$ cat config.mk
export PLATFORM = ihp-sg13g2
export DESIGN_NAME = conv_window_scheduler
export DESIGN_NICKNAME = d
export VERILOG_FILES = /design/src/rtl/conv_sched_pkg.sv /design/src/rtl/conv_window_scheduler_fifo.sv /design/src/rtl/conv_window_scheduler.sv
export SDC_FILE = /design/constraint.sdc
export NUM_CORES = 1
export LEC_CHECK = 0
export ABC_AREA = 0
export BUFFER_PORTS_ARGS = -buffer_cell sg13g2_buf_4
export CAP_MARGIN = 5
export CORE_ASPECT_RATIO = 1.4
export CORE_MARGIN = 22
export CORE_UTILIZATION = 50
export DETAILED_ROUTE_END_ITERATION = 7
export PLACE_DENSITY = 0.74
export SYNTH_ARGS = -nofsm -noshare
export SYNTH_HDL_FRONTEND = slang
export SYNTH_HIERARCHICAL = 1
export SYNTH_SLANG_ARGS = --single-unit
$ cat constraint.sdc
create_clock -name clock -period 4.5 [get_ports clock]
set_input_delay 0.45 -clock clock [delete_from_list [all_inputs] [get_ports clock]]
set_output_delay 0.45 -clock clock [all_outputs]
set_load 0.02 [all_outputs]
$ cat src/rtl/conv_sched_pkg.sv
// ============================================================================
// Module      : conv_sched_pkg
// Description : Shared state encoding and geometry helpers for the
//               convolution window scheduler.
// Revision    : 1.0 - initial release
// ============================================================================
`default_nettype none

package conv_sched_pkg;

  typedef enum logic [1:0] {
    IDLE  = 2'd0,
    ISSUE = 2'd1,
    DRAIN = 2'd2,
    DONE  = 2'd3
  } sched_state_t;

  function automatic int out_size_f(input int size, input int sizeker);
    return size - sizeker + 1;
  endfunction

  // A 1x1 output map still needs a 1-bit index.
  function automatic int idxw_f(input int out_size);
    return (out_size > 1) ? $clog2(out_size) : 1;
  endfunction

endpackage

`default_nettype wire

$ cat src/rtl/conv_window_scheduler_fifo.sv
// ============================================================================
// Module      : coord_fifo
// Description : Synchronous FIFO holding the {row,col} of windows in flight.
// Revision    : 1.0 - initial release
// ============================================================================
`default_nettype none

module coord_fifo #(
  parameter  int DEPTH = 4,
  parameter  int DW    = 6,
  localparam int AW    = (DEPTH > 1) ? $clog2(DEPTH) : 1
) (
  input  logic          clock,
  input  logic          nreset,
  input  logic          push,
  input  logic          pop,
  input  logic [DW-1:0] wdata,
  output logic [DW-1:0] rdata,
  output logic          full,
  output logic          empty,
  output logic [AW:0]   count
);

  logic [DW-1:0] mem_q [DEPTH];
  logic [AW-1:0] wr_ptr_q, rd_ptr_q;
  logic [AW:0]   count_q;
  logic          do_push, do_pop;

  assign full    = (count_q == (AW+1)'(DEPTH));
  assign empty   = (count_q == '0);
  assign count   = count_q;
  assign rdata   = mem_q[rd_ptr_q];
  assign do_push = push & ~full;
  assign do_pop  = pop & ~empty;

  // Depth is a power of two, so pointers wrap naturally.
  always_ff @(posedge clock or negedge nreset) begin
    if (!nreset) begin
      wr_ptr_q <= '0;
      rd_ptr_q <= '0;
      count_q  <= '0;
    end else begin
      if (do_push) wr_ptr_q <= wr_ptr_q + 1'b1;
      if (do_pop)  rd_ptr_q <= rd_ptr_q + 1'b1;
      case ({do_push, do_pop})
        2'b10:   count_q <= count_q + 1'b1;
        2'b01:   count_q <= count_q - 1'b1;
        default: count_q <= count_q;
      endcase
    end
  end

  always_ff @(posedge clock) begin
    if (do_push) mem_q[wr_ptr_q] <= wdata;
  end

endmodule

`default_nettype wire

$ cat src/rtl/conv_window_scheduler.sv
// ============================================================================
// Module      : conv_window_scheduler
// Description : Credit-based window issue / in-order result retire controller
//               for a pipelined 2-D convolution engine.
//               Optional ReLU on written results: CONV_SCHED_RELU_EN.
// Revision    : 1.0 - initial release
// ============================================================================
`default_nettype none

module conv_window_scheduler
  import conv_sched_pkg::*;
#(
  parameter  int SIZE         = 7,
  parameter  int SIZEKER      = 3,
  parameter  int WIDTH_BIT    = 8,
  parameter  int MAX_INFLIGHT = 4,
  localparam int OUT_SIZE     = out_size_f(SIZE, SIZEKER),
  localparam int IDXW         = idxw_f(OUT_SIZE),
  localparam int CNTW         = $clog2(MAX_INFLIGHT) + 1
) (
  input  logic                        clock,
  input  logic                        nreset,
  input  logic                        start,
  output logic                        busy,
  output logic                        done,
  output logic                        win_valid,
  input  logic                        win_ready,
  output logic [IDXW-1:0]             win_row,
  output logic [IDXW-1:0]             win_col,
  input  logic                        res_valid,
  input  logic signed [WIDTH_BIT-1:0] res_data,
  output logic                        out_we,
  output logic [IDXW-1:0]             out_row,
  output logic [IDXW-1:0]             out_col,
  output logic signed [WIDTH_BIT-1:0] out_data,
  output logic                        err
);

  localparam logic [IDXW-1:0] MAX_IDX = IDXW'(OUT_SIZE - 1);

  sched_state_t                state_q, state_d;
  logic [IDXW-1:0]             row_q, row_d, col_q, col_d;
  logic                        out_we_q, err_q;
  logic [IDXW-1:0]             out_row_q, out_col_q;
  logic signed [WIDTH_BIT-1:0] out_data_q, res_proc;

  logic                        fifo_full, fifo_empty;
  logic [CNTW-1:0]             fifo_count;
  logic [2*IDXW-1:0]           fifo_head;
  logic                        w_issue, w_pop, w_last;

  // The FIFO occupancy is the in-flight window count.
  assign win_valid = (state_q == ISSUE) & ~fifo_full;
  assign w_issue   = win_valid & win_ready;
  assign w_pop     = res_valid & ~fifo_empty;
  assign w_last    = (row_q == MAX_IDX) && (col_q == MAX_IDX);

  coord_fifo #(
    .DEPTH (MAX_INFLIGHT),
    .DW    (2*IDXW)
  ) u_coord_fifo (
    .clock  (clock),
    .nreset (nreset),
    .push   (w_issue),
    .pop    (w_pop),
    .wdata  ({row_q, col_q}),
    .rdata  (fifo_head),
    .full   (fifo_full),
    .empty  (fifo_empty),
    .count  (fifo_count)
  );

`ifdef CONV_SCHED_RELU_EN
  assign res_proc = res_data[WIDTH_BIT-1] ? '0 : res_data;
`else
  assign res_proc = res_data;
`endif

  always_comb begin
    state_d = state_q;
    row_d   = row_q;
    col_d   = col_q;
    case (state_q)
      IDLE: begin
        if (start) begin
          state_d = ISSUE;
          row_d   = '0;
          col_d   = '0;
        end
      end
      ISSUE: begin
        if (w_issue) begin
          if (w_last) begin
            state_d = DRAIN;
          end else if (col_q == MAX_IDX) begin
            col_d = '0;
            row_d = row_q + 1'b1;
          end else begin
            col_d = col_q + 1'b1;
          end
        end
      end
      DRAIN: begin
        if ((fifo_count == '0) && !w_pop) state_d = DONE;
      end
      DONE:    state_d = IDLE;
      default: state_d = IDLE;
    endcase
  end

  always_ff @(posedge clock or negedge nreset) begin
    if (!nreset) begin
      state_q    <= IDLE;
      row_q      <= '0;
      col_q      <= '0;
      out_we_q   <= 1'b0;
      out_row_q  <= '0;
      out_col_q  <= '0;
      out_data_q <= '0;
      err_q      <= 1'b0;
    end else begin
      state_q  <= state_d;
      row_q    <= row_d;
      col_q    <= col_d;
      out_we_q <= w_pop;
      if (w_pop) begin
        out_row_q  <= fifo_head[2*IDXW-1:IDXW];
        out_col_q  <= fifo_head[IDXW-1:0];
        out_data_q <= res_proc;
      end
      // A result with nothing in flight is dropped and flagged.
      err_q <= err_q | (res_valid & fifo_empty);
    end
  end

  assign busy     = (state_q != IDLE);
  assign done     = (state_q == DONE);
  assign win_row  = row_q;
  assign win_col  = col_q;
  assign out_we   = out_we_q;
  assign out_row  = out_row_q;
  assign out_col  = out_col_q;
  assign out_data = out_data_q;
  assign err      = err_q;

endmodule

`default_nettype wire

# Word level (Yosys, flattened, before mapping)

Memory sizes are Yosys's and may differ from the RTL's. A register that Yosys moved wholly into a read port is not among the register bits.
Cells that the tools add are included.
W data, S select, Z words.

Memory bits (writable): 24
Memory bits (read-only): 0
Memories kept: 1
Flip-flop bits (word level): 25
Output and inout bits: 25
Bits in latches: 0
Word-level logic and storage cells: 68

Mux-type cells: 17
Bitwise operators: 9
$lt $le $gt $ge: 0
$mul: 0
Equal/unequal tests: 14
Shift-type cells: 0
Reduce and logical (&&, ||, !) cells: 12
Add/subtract/negate cells: 6
Div/mod/pow operators: 0

Memories:

| name               | depth | width | rd ports | clocked after memory_dff | write ports | RTL line                         | source |
|---|---|---|---|---|---|---|---|
| u_coord_fifo.mem_q | 4     | 6     | 1        | 1                        | 1           | conv_window_scheduler_fifo.sv:24 | `logic [DW-1:0] mem_q [DEPTH];` |

Operator list:

| operator              | count |
|---|---|
| $mux W3               | 7 |
| $pmux W3 S2           | 3 |
| $add A3 B1 Y3 const B | 3 |
| $eq A3 B3 Y1 const B  | 3 |
| $mux W2               | 4 |
| $ne A2 B2 Y1 const B  | 4 |
| $pmux W2 S4           | 1 |
| $reduce_and A4 Y1     | 2 |
| $and A1 B1 Y1         | 6 |
| $eq A2 B2 Y1 const B  | 3 |
| $reduce_bool A2 Y1    | 3 |
| $reduce_and A5 Y1     | 1 |
| $add A2 B1 Y2 const B | 2 |
| $eq A2 B1 Y1 const B  | 2 |
| $ne A2 B1 Y1 const B  | 2 |
| $logic_not A3 Y1      | 1 |
| $sub A3 B1 Y3 const B | 1 |
| $logic_and A1 B1 Y1   | 2 |
| $logic_not A1 Y1      | 2 |
| $logic_not A2 Y1      | 1 |
| $mux W1               | 2 |
| $not A1 Y1            | 2 |
| $or A1 B1 Y1          | 1 |

# Logic depth before layout (Yosys ltp)

Gate-level depths: netlist (run 1).

Depth after elaboration: 7
Gate-level depth with buffers: 11
Gate-level depth less buffers: 9

# Cells and area by module

The synthesis (run 1) kept the hierarchy.

Modules (own cells, without submodules):

| module                | area an instance (sq um) | sequential area each (sq um) | cells each | instances |
|---|---|---|---|---|
| coord_fifo            | 2,690.8                  | 1,518.7                      | 107        | 1 |
| conv_window_scheduler | 2,004.9                  | 1,175.7                      | 95         | 1 |

# Worst setup path before layout (run 1)

OpenSTA, ideal clock, no wires.

Path kind: reg-to-reg
From: register u_coord_fifo.count_q[0], in the netlist u_coord_fifo/count[0]
To: memory u_coord_fifo.mem_q[1][1]
Library setup time: 0.123 ns
Stages on the path, launching flop included: 11
Clock period less this slack: 1.499 ns
Arrival: 1.376 ns
Required time: 4.377 ns
Slack: 3.001 ns
Buffers on the path: 1
Cell sequence: dfrbpq_1 buf_16 nor2_2 nand2_2 inv_1 nand2b_2 nor2_1 nand2_1 a21oi_2 nor2b_2 mux2_1

Longest elaborated chain between the ends: 7

Ends and longest elaborated chain:

| element                       | RTL line                         | source |
|---|---|---|
| start: declaration            | conv_window_scheduler_fifo.sv:26 | `logic [AW:0] count_q;` |
| start signal: assignment      | conv_window_scheduler_fifo.sv:46 | `2'b10: count_q <= count_q + 1'b1;` |
| start signal: assignment      | conv_window_scheduler_fifo.sv:47 | `2'b01: count_q <= count_q - 1'b1;` |
| start signal: assignment      | conv_window_scheduler_fifo.sv:48 | `default: count_q <= count_q;` |
| $eq A3 B3 Y1                  | conv_window_scheduler_fifo.sv:29 | `assign full = (count_q == (AW+1)'(DEPTH));` |
| named net fifo_full           | conv_window_scheduler.sv:47      | `logic fifo_full, fifo_empty;` |
| $not A1 Y1                    | conv_window_scheduler.sv:53      | `assign win_valid = (state_q == ISSUE) & ~fifo_full;` |
| $and A1 B1 Y1                 | conv_window_scheduler.sv:53      |  |
| $and A1 B1 Y1                 | conv_window_scheduler.sv:54      | `assign w_issue = win_valid & win_ready;` |
| named net w_issue             | conv_window_scheduler.sv:50      | `logic w_issue, w_pop, w_last;` |
| $and A1 B1 Y1                 | conv_window_scheduler_fifo.sv:33 | `assign do_push = push & ~full;` |
| $mux W1                       | conv_window_scheduler_fifo.sv:54 | `if (do_push) mem_q[wr_ptr_q] <= wdata;` |
| $mux W1 (not written as such) | conv_window_scheduler_fifo.sv:54 |  |
| end: declaration              | conv_window_scheduler_fifo.sv:24 |  |

The timed path passes the listed nets, and every way through them passes these cells.

# Final worst setup path (run 1)

Ends and elaborated chain as after synthesis.

==> summary.md, run 1 <==
| Metric | Value |
|---|---|
| RSZ-0062 raised after global routing | no |
| Slew @ Worst Pin | 0.345 ns |
| Cells along the critical path | nor2_2 > nand2_2 > inv_1 > nand2b_2 > nor2_1 > nand2_1 > a21oi_2 > nor2b_2 > mux2_1 |
| Metal4 usage | 0% |
| CP endpoint kind | flip-flop |
| Yosys cell types | 35 |
| Post-Place Setup Slack | 2.89 ns |
| WP data required | between 4 and 5 ns |
| Layout cell share with drive strength beyond 1 | 20.4% |
| Final Hold Fails | 0 |
| CTS resizes | 0 |
| Die Ht | 159 um |
| Critical Path Source Type | flip-flop |
| Root buf cell | buf_4 |
| Row count | 30 |
| Drt total wl | 7.12 mm |
| Final antenna-violating net count | 0 |
| Synthesis-stage register bit count | 55 |
| Reg area | roughly 0.0027 mm^2 |
| Period utilization | around 34% |
| Initial Utilization | 50.7% |
| ANT cells | 0 |
| FILL cells | approximately 480 |
| Cts hold-fix bufs | 0 |
| Max IR drop VDD | approximately 2600 uV |
| Max stage delay on crit path | 0.26 ns |
| Core area | 0.00925 mm^2 |
| Fin Setup TNS | 0 ns |
| Routability cong. | 0.487 |
| Worst endpoint data arrival time | 1.66 ns |
| Final setup fails | 0 |
| YS warnings | 4 |
| # DRC | 0 |
| PortBufs | 37 |
| Detailed Routing Iterations Pass 1 | 4 |
| Metal2 Usage GRT | between 10 and 15% |
| Total grt overflow | 0 |
| Max-fanout violation count | 0 |
| Critical path's slowest cell | nor2b_2 |
| Total track usage | 5.08% |
| Postcts setup bufs | 0 |
| Final Slew Violations | 0 |
| Metal3 usage | between 7 and 8% |
| Post-layout worst setup margin | 2.96 ns |
| CP top delay family | simple AND/OR/NAND/NOR gates |
| Peak Freq | 648 MHz |
| Io pins | 38 |
| Most common cell after layout, fill and taps aside | dfrbpq_1 |
| Largest net degree at the start of global routing | 9 |
| Die width | around 130 um |
| Well Taps | 0 |
| Total Power | approximately 1800 uW |
| Worst Hold Class | flip-flop to flip-flop |
| Clock transition at path regs | about 0.05 ns |
| Number of buffers created by CTS | 9 |
| Cell area after synthesis | roughly 0.0047 mm^2 |
| P per Cell Area | 332 mW/mm^2 |
| Post-DR wirelength/cell | 25.4 um |
| Vias in the first global route | 1730 |
| CTS tree | done |
| Initial antenna violation count | 0 |
| CP Max Fanout | 7 |
| Post-synth top flop | dfrbpq_1 |
| WP buf/inv | 1 |
| Htree depth | 3 |
| Gr busiest metal | Metal2 |
| Register area share after synthesis | between 50% and 60% |
| First-pass GRT wire length | 11.2 mm |
| Final core utilization | a little under 60% |
| DR vias | 1680 |
| CTS Sinks | 55 |
| Crit path time final | 1.54 ns |
| Skew-Pair Late Insertion Delay | 0.23 ns |
| Nets | 294 |
| Leak pwr | 0.267 uW |
| Average size of a mapped cell | 23.2 um^2 |
| Synth Instances | between 200 and 250 |
| Area Overhead vs Synth | 17.5% |
| Status | complete, no violations |
| Crit path kind | flip-flop to flip-flop |
| Max-slew headroom | 86.2% |
| Die ar. | 0.0200 mm^2 |
| Detailed placement HPWL | roughly 5.6 mm |
| Drt via density | approximately 6.0 |
| MaxCap Viol Count | 0 |
| Most frequent cells in the layout | 55 x dfrbpq_1, 46 x buf_4, 39 x mux2_1 |
| Iteration-0 DRC Markers | 78 |
| Clk buf depth | 2 |
| Multi-input logic area | 0.00181 mm^2 |
| Clk_skew | 0.00435 ns |
registers in the layout, summed over array words and instances, names as in the netlist:
| signal | flops |
|---|---|
| u_coord_fifo/mem_q | 24 |
| out_we | 1 |
| u_coord_fifo/count | 3 |
| win_row | 3 |
| win_col | 3 |
| u_coord_fifo/rd_ptr_q | 2 |
| out_col | 3 |
| u_coord_fifo/wr_ptr_q | 2 |
| out_data | 8 |
| err | 1 |
| state_q | 2 |
| out_row | 3 |
worst paths after layout:
check                                                endpoint                         startpoint  slack [ns]  depth (start not counted)
min in group asynchronous             out_data[5]$_DFFE_PN0P_                             nreset        0.42                          1
max in group asynchronous              win_col[1]$_DFFE_PN0P_                             nreset        3.59                          3
setup reg to reg           u_coord_fifo/mem_q[1][1]$_DFFE_PP_  u_coord_fifo/count[0]$_DFFE_PN0P_        2.96                          9
hold / removal                                  err$_DFF_PN0_                      err$_DFF_PN0_        0.29                          1
hold reg to reg                                 err$_DFF_PN0_                      err$_DFF_PN0_        0.29                          1
setup / recovery           u_coord_fifo/mem_q[1][1]$_DFFE_PP_  u_coord_fifo/count[0]$_DFFE_PN0P_        2.96                          9
Yosys cell counts, types with 3 or more instances:
master	count	area share, %
or4_1	3	0.93
mux2_1	39	15
nand2b_1	6	1.2
nand2b_2	3	0.93
mux4_1	6	4.9
buf_2	4	0.77
nor2b_1	4	0.77
inv_1	5	0.58
nand2_1	8	1.2
nand3_1	6	1.2
nand3b_1	4	1.1
nand4_1	3	0.70
dfrbpq_1	55	57
xnor2_1	3	0.93
nor2_1	6	0.93
a21oi_1	6	1.2
o21ai_1	13	2.5
nor4_1	3	0.70
report_power, final:
group          total (uW)  switching, uW  internal [uW]
Sequential           1060            109            956
Clock                 171           96.2           74.4
Combinational         596            244            353
Total                1830            449           1380
per-stage QoR:
stage          instances  hold slack (ns)  cell area, um^2
2_1_floorplan        225            0.281             4860
3_3_place_gp         270            0.279             5380
3_5_place_dp         270            0.280             5380
4_1_cts              280            0.295             5520
5_1_grt              280            0.312             5520
6_report             280            0.295             5520
cell families after synthesis:
logic type | after synthesis | share of synthesized area (%)
xor gates and xnor gates | 4 | 1.24
AOI/OAI and AO/OA | 23 | 4.83
other | 1 | 0.155
DFF | 55 | 57.4
buffers and inverters | 15 | 3.83
and+or+nand+nor | 59 | 12.6
muxes | 45 | 19.9
worst register-to-register path, stage delays in order (launching register included):
cell      delay, ns
dfrbpq_1       0.23
nor2_2         0.07
nand2_2        0.06
inv_1          0.05
nand2b_2       0.12
nor2_1         0.21
nand2_1        0.11
a21oi_2        0.10
nor2b_2        0.26
mux2_1         0.21
final cells by class:
cell class	count	share of cell area (%)
tie	24	3.16
clock inverter	1	0.0987
inverter	6	0.691
multi-input combinational	131	32.9
clock buffer	9	2.37
sequential	55	48.8
timing repair buffer	54	12.0
layer usage:
metal	up-vias	wire length (um)
Metal5	-	0
Metal4	0	187
Metal3	27	2840
Metal2	749	4090
Metal1	904	-
Note: power is estimated with default switching activity, not from simulation.
==> run 2, diff against run 1 <==
--- a/config.mk
+++ b/config.mk
@@ -5,14 +5,14 @@
 export SDC_FILE = /design/constraint.sdc
 export NUM_CORES = 1
 export LEC_CHECK = 0
-export ABC_AREA = 0
+export ABC_AREA = 1
 export BUFFER_PORTS_ARGS = -buffer_cell sg13g2_buf_4
 export CAP_MARGIN = 5
 export CORE_ASPECT_RATIO = 1.4
 export CORE_MARGIN = 22
 export CORE_UTILIZATION = 50
 export DETAILED_ROUTE_END_ITERATION = 7
-export PLACE_DENSITY = 0.74
+export PLACE_DENSITY = 0.77
 export SYNTH_ARGS = -nofsm -noshare
 export SYNTH_HDL_FRONTEND = slang
 export SYNTH_HIERARCHICAL = 1
==> constraint.sdc (replaced) <==
create_clock -name clock -period 1.4 [get_ports clock]
set_input_delay 0.14 -clock clock [delete_from_list [all_inputs] [get_ports clock]]
set_output_delay 0.14 -clock clock [all_outputs]
set_load 0.02 [all_outputs]
==> run 2 against run 1 <==
  * Non-clock buffer count down 1
  * Synthesized cell count up 31%
  * First-iteration DRC count up 17%
  * Critical path depth unchanged
  * Total power rose to 3.2 times the previous value
  * Register-to-register slack worse by 2.8 ns
  * Global-route usage up 0.28 points
  * Combinational power rose to 3.2 times the previous value
  * Sequential share of layout area down 0.13 points
  * Wire length up 3.1%
  * Area after synthesis down 0.97%
  * Utilization up 0.51 points
==> summary.md, run 2 <==
| Metric | Value |
|---|---|
| Area fraction of the dominant cell type after synthesis | 57.9% (+0.56 points) |
| Worst Reg2Reg Path Length in Cells | 9 (unchanged) |
| DR vias | 1936 (+15%) |
| Post-synth top cells | 56 x nand2_1, 55 x dfrbpq_1, 28 x o21ai_1, 23 x inv_1 |
| Die ar. | 0.0198 mm^2 (-0.66%) |
| Cells along the critical path | nor2_2 > nand2_2 > inv_1 > nor3_2 > inv_1 > a21oi_2 > nand3_1 > buf_1 > o21ai_1 |
| Skew-Pair Late Insertion Delay | 0.23 ns (about the same) |
| Crit path time final | 1.26 ns (-0.286 ns) |
| CP top delay family | simple AND/OR/NAND/NOR gates |
| Drt via density | 5.64 (-5.9%) |
| Most frequent cell after synthesis | nand2_1 |
| RSZ-0062 raised after global routing | no |
| Clock transition at path regs | 0.05 ns (about the same) |
| Final setup fails | 0 (unchanged) |
| Crit path kind | flip-flop to flip-flop |
| Hold EP | err$_DFF_PN0_ |
| Initial antenna violation count | 0 (unchanged) |
| HP Start | res_valid |
| Routability cong. | 0.505 (+3.7%) |
| Total grt overflow | 0 (unchanged) |
| Yosys cell types | 29 (-17%) |
| P per Cell Area | 1040 mW/mm^2 (+210%) |
| Fin Setup TNS | 0 ns (unchanged) |
| Detailed placement HPWL | 6.00 mm (+6.5%) |
| ANT cells | 0 (unchanged) |
| Final core utilization | 60.1% (+0.51 points) |
| Number of buffers created by CTS | 9 (unchanged) |
| Max stage delay on crit path | 0.22 ns (-0.04 ns) |
| Max reg flops | 24 (unchanged) |
| CTS tree | done |
| Iteration-0 DRC Markers | 91 (+17%) |
| Post-DR wirelength/cell | 21.4 um (-16%) |
| Peak Freq | 795 MHz (+23%) |
| Synthesis-stage register bit count | 55 (unchanged) |
| Leak pwr | 0.261 uW (-2.5%) |
| WHS Path Cells | 2 (+1) |
| Average size of a mapped cell | 17.5 um^2 (-25%) |
| Cell area after synthesis | 0.00465 mm^2 (-0.97%) |
| WP data required | 1.50 ns (-3.11 ns) |
| Area Overhead vs Synth | 19.0% |
| Final Hold Fails | 0 (unchanged) |
| # DRC | 0 (unchanged) |
| Total track usage | 5.36% (+0.28 points) |
| Die Ht | 158 um (-0.35%) |
| Max IR drop VDD | 14600 uV (+460%) |
| Die width | 126 um (-0.31%) |
| Post-Place Setup Slack | 0.0914 ns (-2.80 ns) |
| Top cells by area, synth | dfrbpq_1 58%, nand2_1 8.7%, mux2_1 5.5% |
| Post-synth top flop | dfrbpq_1 |
| Slew @ Worst Pin | 0.234 ns (-0.112 ns) |
| Core area | 0.00920 mm^2 (-0.59%) |
| WP buf/inv | 3 (+2) |
| Critical path's slowest cell | dfrbpq_1 |
| Clk buf depth | 2 (unchanged) |
| Max-fanout violation count | 0 (unchanged) |
| Period utilization | 89.9% (+56 points) |
| Nets | 357 (+21%) |
| Final Slew Violations | 0 (unchanged) |
| Vias in the first global route | 1850 (+6.9%) |
| Row count | 30 (unchanged) |
| Synth area leader | dfrbpq_1 |
| Drt total wl | 7.34 mm (+3.1%) |
| Reg with most FFs | u_coord_fifo/mem_q |
| Initial Utilization | 50.6% (-0.19 points) |
| CP Max Fanout | 8 (+1) |
| Max-slew headroom | 90.7% (+4.5 points) |
| Reg2Reg Setup Slack | 0.14 ns (-2.81 ns) |
| Postcts setup bufs | 0 (unchanged) |
| Clk_skew | 0.00410 ns (-0.000253 ns) |
| Root buf cell | buf_4 |
| Critical Path Source Type | flip-flop |
| Htree depth | 3 (unchanged) |
| First-pass GRT wire length | 11.5 mm (+3.3%) |
| FILL cells | 483 (+1.7%) |
| CP endpoint kind | flip-flop |
| Layout cell share with drive strength beyond 1 | 19.8% (-0.53 points) |
| Most frequent cells in the layout | 56 x nand2_1, 55 x dfrbpq_1, 49 x buf_4 |
| Status | complete, no violations |
| PortBufs | 37 (unchanged) |
| Most used cell, CP | inv_1 |
| Largest net degree at the start of global routing | 9 (unchanged) |
| Worst endpoint data arrival time | 1.36 ns (-0.30 ns) |
| Most common cell after layout, fill and taps aside | nand2_1 |
| Synth Instances | 265 (+31%) |
| CTS Sinks | 55 (unchanged) |
| MaxCap Viol Count | 0 (unchanged) |
| Post-layout worst setup margin | 0.142 ns (-2.81 ns) |
| Detailed Routing Iterations Pass 1 | 4 (unchanged) |
| Reg2reg end | u_coord_fifo/mem_q[2][3]$_DFFE_PP_ |
| YS warnings | 4 (unchanged) |
| Worst Hold Class | primary input to flip-flop |
| RR Startpoint | u_coord_fifo/count[0]$_DFFE_PN0P_ |
| Register area share after synthesis | 57.9% (+0.56 points) |
| Well Taps | 0 (unchanged) |
| Io pins | 38 (unchanged) |
| Final antenna-violating net count | 0 (unchanged) |
==> run 2: cell types whose count changed after synthesis, moves of 4 or more <==
cell	previous run	this run
nand2_2	2	6
a22oi_1	0	6
mux2_1	39	14
inv_1	5	23
mux4_1	6	0
nor2_1	6	11
a21oi_1	6	14
nand2_1	8	56
nand3_1	6	11
o21ai_1	13	28
==> run 2: worst max-delay path by stage <==
stage,slack (ns),cells after the start,endpoint,from
finish,0.14,9,u_coord_fifo/mem_q[2][3]$_DFFE_PP_,u_coord_fifo/count[0]$_DFFE_PN0P_
global route,0.01,9,u_coord_fifo/mem_q[0][1]$_DFFE_PP_,u_coord_fifo/count[0]$_DFFE_PN0P_
CTS,0.08,9,u_coord_fifo/mem_q[2][3]$_DFFE_PP_,u_coord_fifo/count[0]$_DFFE_PN0P_
detailed placement,0.09,9,u_coord_fifo/mem_q[2][3]$_DFFE_PP_,u_coord_fifo/count[0]$_DFFE_PN0P_
global placement,0.16,7,out_row[1]$_DFFE_PN0P_,u_coord_fifo/count[2]$_DFFE_PN0P_
floorplan,0.19,11,u_coord_fifo/count[1]$_DFFE_PN0P_,u_coord_fifo/count[0]$_DFFE_PN0P_
==> run 2: worst reg2reg max path: cells and delay by family, from the launching register on <==
kind            cells  stage delay, ns
simple gates        4            0.39
flops               1            0.22
compound gates      2            0.21
buf+inv             3            0.30
==> run 2: layout make-up <==
| class | count | area (um^2) | share of cell area, % |
|---|---|---|---|
| clock inverters | 1 | 5.44 | 0.0984 |
| tie cells | 24 | 174 | 3.15 |
| clock buffers | 9 | 131 | 2.36 |
| multi-input cells | 175 | 1700 | 30.7 |
| inverters | 26 | 151 | 2.72 |
| flip-flops and latches | 55 | 2690 | 48.7 |
| repair buffers | 53 | 677 | 12.2 |
==> run 2: power by group <==
part	switching, uW	internal, uW
clock network	308	239
logic	1030	851
registers	307	3040
==> run 2: cell families (layout without fill, tap and decap cells) <==
| logic type | count (synthesis) | count (layout) | synth area share (%) |
|---|---|---|---|
| compound gates | 51 | 51 | 10.5 |
| buf+inv | 34 | 89 | 5.58 |
| mux | 14 | 14 | 5.46 |
| simple gates | 103 | 103 | 18.2 |
| xor+xnor | 7 | 7 | 2.19 |
| other cells | 1 | 24 | 0.156 |
| flops | 55 | 55 | 57.9 |
==> run 2: metrics by stage <==
stage               hold slack [ns]  total power [uW]  cell area [um^2]  std cells
global placement              0.274              5210              5380        333
global route                 0.0664              6120              5530        343
floorplan                     0.237              4590              4820        288
finish                       0.0911              5780              5530        343
CTS                          0.0815              5830              5520        343
detailed placement            0.276              5280              5380        333
==> run 2: repair_timing <==
action	in CTS	in global routing
resized for setup	0	3
hold buffers	0	0
setup endpoints to repair	0	17
==> run 2: metal layers <==
| metal | up-vias | track usage, % | wire (um) | share of wire (%) |
|---|---|---|---|---|
| Metal1 | 1049 | - | - | - |
| Metal2 | 850 | 15.6 | 4310 | 59 |
| Metal3 | 37 | 7.09 | 2790 | 38 |
| Metal4 | 0 | 0 | 236 | 3.2 |
| Metal5 | - | 0 | 0 | 0 |
==> run 3, diff against run 2 <==
--- a/config.mk
+++ b/config.mk
@@ -15,5 +15,4 @@
 export PLACE_DENSITY = 0.77
 export SYNTH_ARGS = -nofsm -noshare
 export SYNTH_HDL_FRONTEND = slang
-export SYNTH_HIERARCHICAL = 1
 export SYNTH_SLANG_ARGS = --single-unit
==> run 3 against run 2 <==
  * Die area down 1.8%
  * Final cell count shrank 0.58%
  * Maximum frequency increased by 4.5%
  * Critical path depth did not move
  * Combinational power decreased by 16%
==> summary.md, run 3 <==
| Metric | Value |
|---|---|
| WP buf/inv | 2 (-1) |
| Total track usage | 5.49% (+0.13 points) |
| Skew-Pair Late Insertion Delay | 0.23 ns (about the same) |
| Logic pwr share | 29.6% (-3.0 points) |
| Vias in the first global route | 1913 (+3.4%) |
| Crit path time final | 1.20 ns (-0.0538 ns) |
| Layout cell share with drive strength beyond 1 | 16.1% (-3.7 points) |
| Clk_skew | 0.00453 ns (+0.000423 ns) |
| Post-synth top cells | 55 x dfrbpq_1, 53 x nand2_1, 48 x o21ai_1, 24 x inv_1, 16 x nor2_1 |
| Total grt overflow | 0 (unchanged) |
| Most used cell, CP | nand2_1 |
| First-pass GRT wire length | 11.9 mm (+2.9%) |
| Final antenna-violating net count | 0 (unchanged) |
| Register area share after synthesis | 59.5% (+1.6 points) |
| Hold_ws | 0.0957 ns (+0.00461 ns) |
| Leak pwr | 0.238 uW (-8.6%) |
| Area fraction of the dominant cell type after synthesis | 59.5% (+1.6 points) |
| Critical Path Stages | 9 (unchanged) |
| Status | complete, no violations |
| WP data required | 1.50 ns (about the same) |
| Period utilization | 86.0% (-3.8 points) |
| Well Taps | 0 (unchanged) |
| Worst Setup SP | u_coord_fifo.count[0]$_DFFE_PN0P_ |
| Final cell count without fillers | 341 (-0.58%) |
| Nets | 355 (-0.56%) |
| Area Overhead vs Synth | 19.9% |
| Slew @ Worst Pin | 0.234 ns (-0.000110 ns) |
| Number of buffers created by CTS | 9 (unchanged) |
| DR vias | 1887 (-2.5%) |
| Io pins | 38 (unchanged) |
| Post-layout worst setup margin | 0.196 ns (+0.0538 ns) |
| CP Max Fanout | 8 (unchanged) |
| Top cells by area, synth | dfrbpq_1 59%, o21ai_1 9.6%, nand2_1 8.5% |
| Worst Reg2Reg Path Length in Cells | 9 (unchanged) |
| Root buf cell | buf_4 |
| # DRC | 0 (unchanged) |
| Fin Setup TNS | 0 ns (unchanged) |
| YS warnings | 1 (-3) |
| Reg with most FFs | u_coord_fifo.mem_q |
| Post-Place Setup Slack | 0.122 ns (+0.0311 ns) |
| Clk buf depth | 2 (unchanged) |
| Clock transition at path regs | 0.05 ns (about the same) |
| Initial Utilization | 51.5% (+0.99 points) |
| Final Slew Violations | 0 (unchanged) |
| RR Startpoint | u_coord_fifo.count[0]$_DFFE_PN0P_ |
| Placed insts | 328 (-1.5%) |
| Row count | 29 (-3.3%) |
| Initial antenna violation count | 0 (unchanged) |
| Largest net degree at the start of global routing | 9 (unchanged) |
| Detailed Routing Iterations Pass 1 | 4 (unchanged) |
| Seq pwr share | 60.2% (+2.2 points) |
| Reg2Reg Setup Slack | 0.20 ns (+0.05 ns) |
| Average size of a mapped cell | 17.4 um^2 (-0.74%) |
| CP top delay family | simple AND/OR/NAND/NOR gates |
| P per Cell Area | 985 mW/mm^2 (-5.7%) |
| Detailed placement HPWL | 5.91 mm (-1.5%) |
| Post-DR wirelength/cell | 21.8 um (+1.7%) |
| Psw | 1450 uW (-12%) |
| Reg2reg end | u_coord_fifo.mem_q[0][1]$_DFFE_PP_ |
| Max reg flops | 24 (unchanged) |
| Max stage delay on crit path | 0.20 ns (-0.02 ns) |
| Cell-internal power | 3900 uW (-5.6%) |
| Post-DP Area | 0.00527 mm^2 (-2.1%) |
| Worst endpoint data arrival time | 1.30 ns (-0.06 ns) |
| Drt total wl | 7.42 mm (+1.1%) |
| Routability cong. | 0.509 (+0.73%) |
| Most frequent cell after synthesis | dfrbpq_1 |
| ANT cells | 0 (unchanged) |
| CP endpoint kind | flip-flop |
| MaxCap Viol Count | 0 (unchanged) |
| Clk pwr share | 10.2% (+0.7 points) |
| RSZ-0062 raised after global routing | no |
| Crit path kind | flip-flop to flip-flop |
| Critical path's slowest cell | dfrbpq_1 |
| Die Ht | 157 um (-0.95%) |
| Most frequent cells in the layout | 55 x dfrbpq_1, 53 x nand2_1, 48 x o21ai_1 |
| Most common cell after layout, fill and taps aside | dfrbpq_1 |
| Die ar. | 0.0195 mm^2 (-1.8%) |
| Final setup fails | 0 (unchanged) |
| Die width | 124 um (-0.85%) |
| Worst Hold Class | primary input to flip-flop |
| Post-synth top flop | dfrbpq_1 |
| Synth Instances | 260 (-1.9%) |
| Final Hold Fails | 0 (unchanged) |
| Switching part of the total | 27.1% (-1.4 points) |
| PortBufs | 37 (unchanged) |
| Cell area after synthesis | 0.00453 mm^2 (-2.6%) |
| CTS Sinks | 55 (unchanged) |
| Htree depth | 3 (unchanged) |
| Setup crit end | u_coord_fifo.mem_q[0][1]$_DFFE_PP_ |
| Max-slew headroom | 90.7% (about the same) |
| Synth area leader | dfrbpq_1 |
| Post-Layout Inst Area | 0.00543 mm^2 (-1.8%) |
| CTS tree | done |
| Core area | 0.00879 mm^2 (-4.5%) |
| Cts hold-fix bufs | 0 (unchanged) |
| Cells along the critical path | nor2_1 > nand2_1 > nand3_1 > buf_4 > nor2_1 > nand2_1 > buf_2 > nand2_1 > o21ai_1 |
| Synthesis-stage register bit count | 55 (unchanged) |
| Yosys cell types | 23 (-21%) |
| Max IR drop VDD | 6440 uV (-56%) |
| Iteration-0 DRC Markers | 128 (+41%) |
| Max-fanout violation count | 0 (unchanged) |
| Drt via density | 5.53 (-2.0%) |
| Peak Freq | 830 MHz (+4.5%) |
| Critical Path Source Type | flip-flop |
[run 3: changes by cell type in the layout (fill, tap and decap cells not counted), sizes merged, moves of 2 or more]
| cell | before | now |
|---|---|---|
| a21o | 2 | 0 |
| o21ai | 28 | 48 |
| a21oi | 15 | 12 |
| nand3 | 11 | 6 |
| nor2b | 4 | 0 |
| a22oi | 6 | 1 |
| nand4 | 0 | 3 |
| nor3 | 6 | 2 |
| buf | 62 | 66 |
| nand2 | 62 | 54 |
[run 3: how the worst min path moves through the flow]
stage	endpoint	depth (start not counted)	start	slack, ns
2_1_floorplan	err$_DFF_PN0_	0	nreset	0.24
3_3_place_gp	u_coord_fifo.rd_ptr_q[1]$_DFFE_PN0P_	1	u_coord_fifo.rd_ptr_q[1]$_DFFE_PN0P_	0.27
3_5_place_dp	u_coord_fifo.rd_ptr_q[1]$_DFFE_PN0P_	1	u_coord_fifo.rd_ptr_q[1]$_DFFE_PN0P_	0.28
4_1_cts	out_data[6]$_DFFE_PN0P_	2	res_data[6]	0.09
5_1_grt	out_data[4]$_DFFE_PN0P_	2	res_data[4]	0.07
6_report	out_data[6]$_DFFE_PN0P_	2	res_data[6]	0.1
[run 3: per-layer routing]
layer / up-vias / routed length, um / GRT usage, %
Metal5: - / 0 / 0
Metal4: 0 / 104 / 0
Metal3: 33 / 2770 / 7.53
Metal2: 818 / 4550 / 15.6
Metal1: 1036 / - / -
[run 3: layout make-up]
cell class	count	area (um^2)
Sequential cell	55	2690
Inverter	27	156
Clock buffer	9	131
Tie cell	24	174
Clock inverter	1	5.44
Timing Repair Buffer	57	697
Fill cell	466	3360
Multi-Input combinational cell	168	1570
[run 3: cells by family after synthesis]
logic type	count (synthesis)	synth area share, %
buffers and inverters	36	5.61
DFF	55	59.5
and+or+nand+nor	87	14.9
xor gates and xnor gates	6	1.92
other	1	0.160
AOI/OAI and AO/OA	61	12.3
muxes	14	5.61
[run 3: metrics by stage]
| stage | utilization [%] | total power, uW |
|---|---|---|
| after detailed placement | 59.9 | 4830 |
| after global routing | 61.8 | 5670 |
| final | 61.8 | 5350 |
| after floorplan | - | 4240 |
| after CTS | 61.5 | 5380 |
| after global placement | 59.9 | 4780 |
[run 3: power groups by stage]
stage                     registers [uW]  logic [uW]  clock network (uW)
after floorplan                     3290         951                   0
after global placement              3250        1530                   0
after detailed placement            3260        1570                   0
after CTS                           3230        1580                 567
after global routing                3270        1780                 616
final                               3220        1580                 548
[run 3: what timing repair did]
| action | CTS | global route |
|---|---|---|
| gates resized for setup | 0 | 0 |
| setup buffers | 0 | 3 |
| setup endpoints to repair | 0 | 8 |
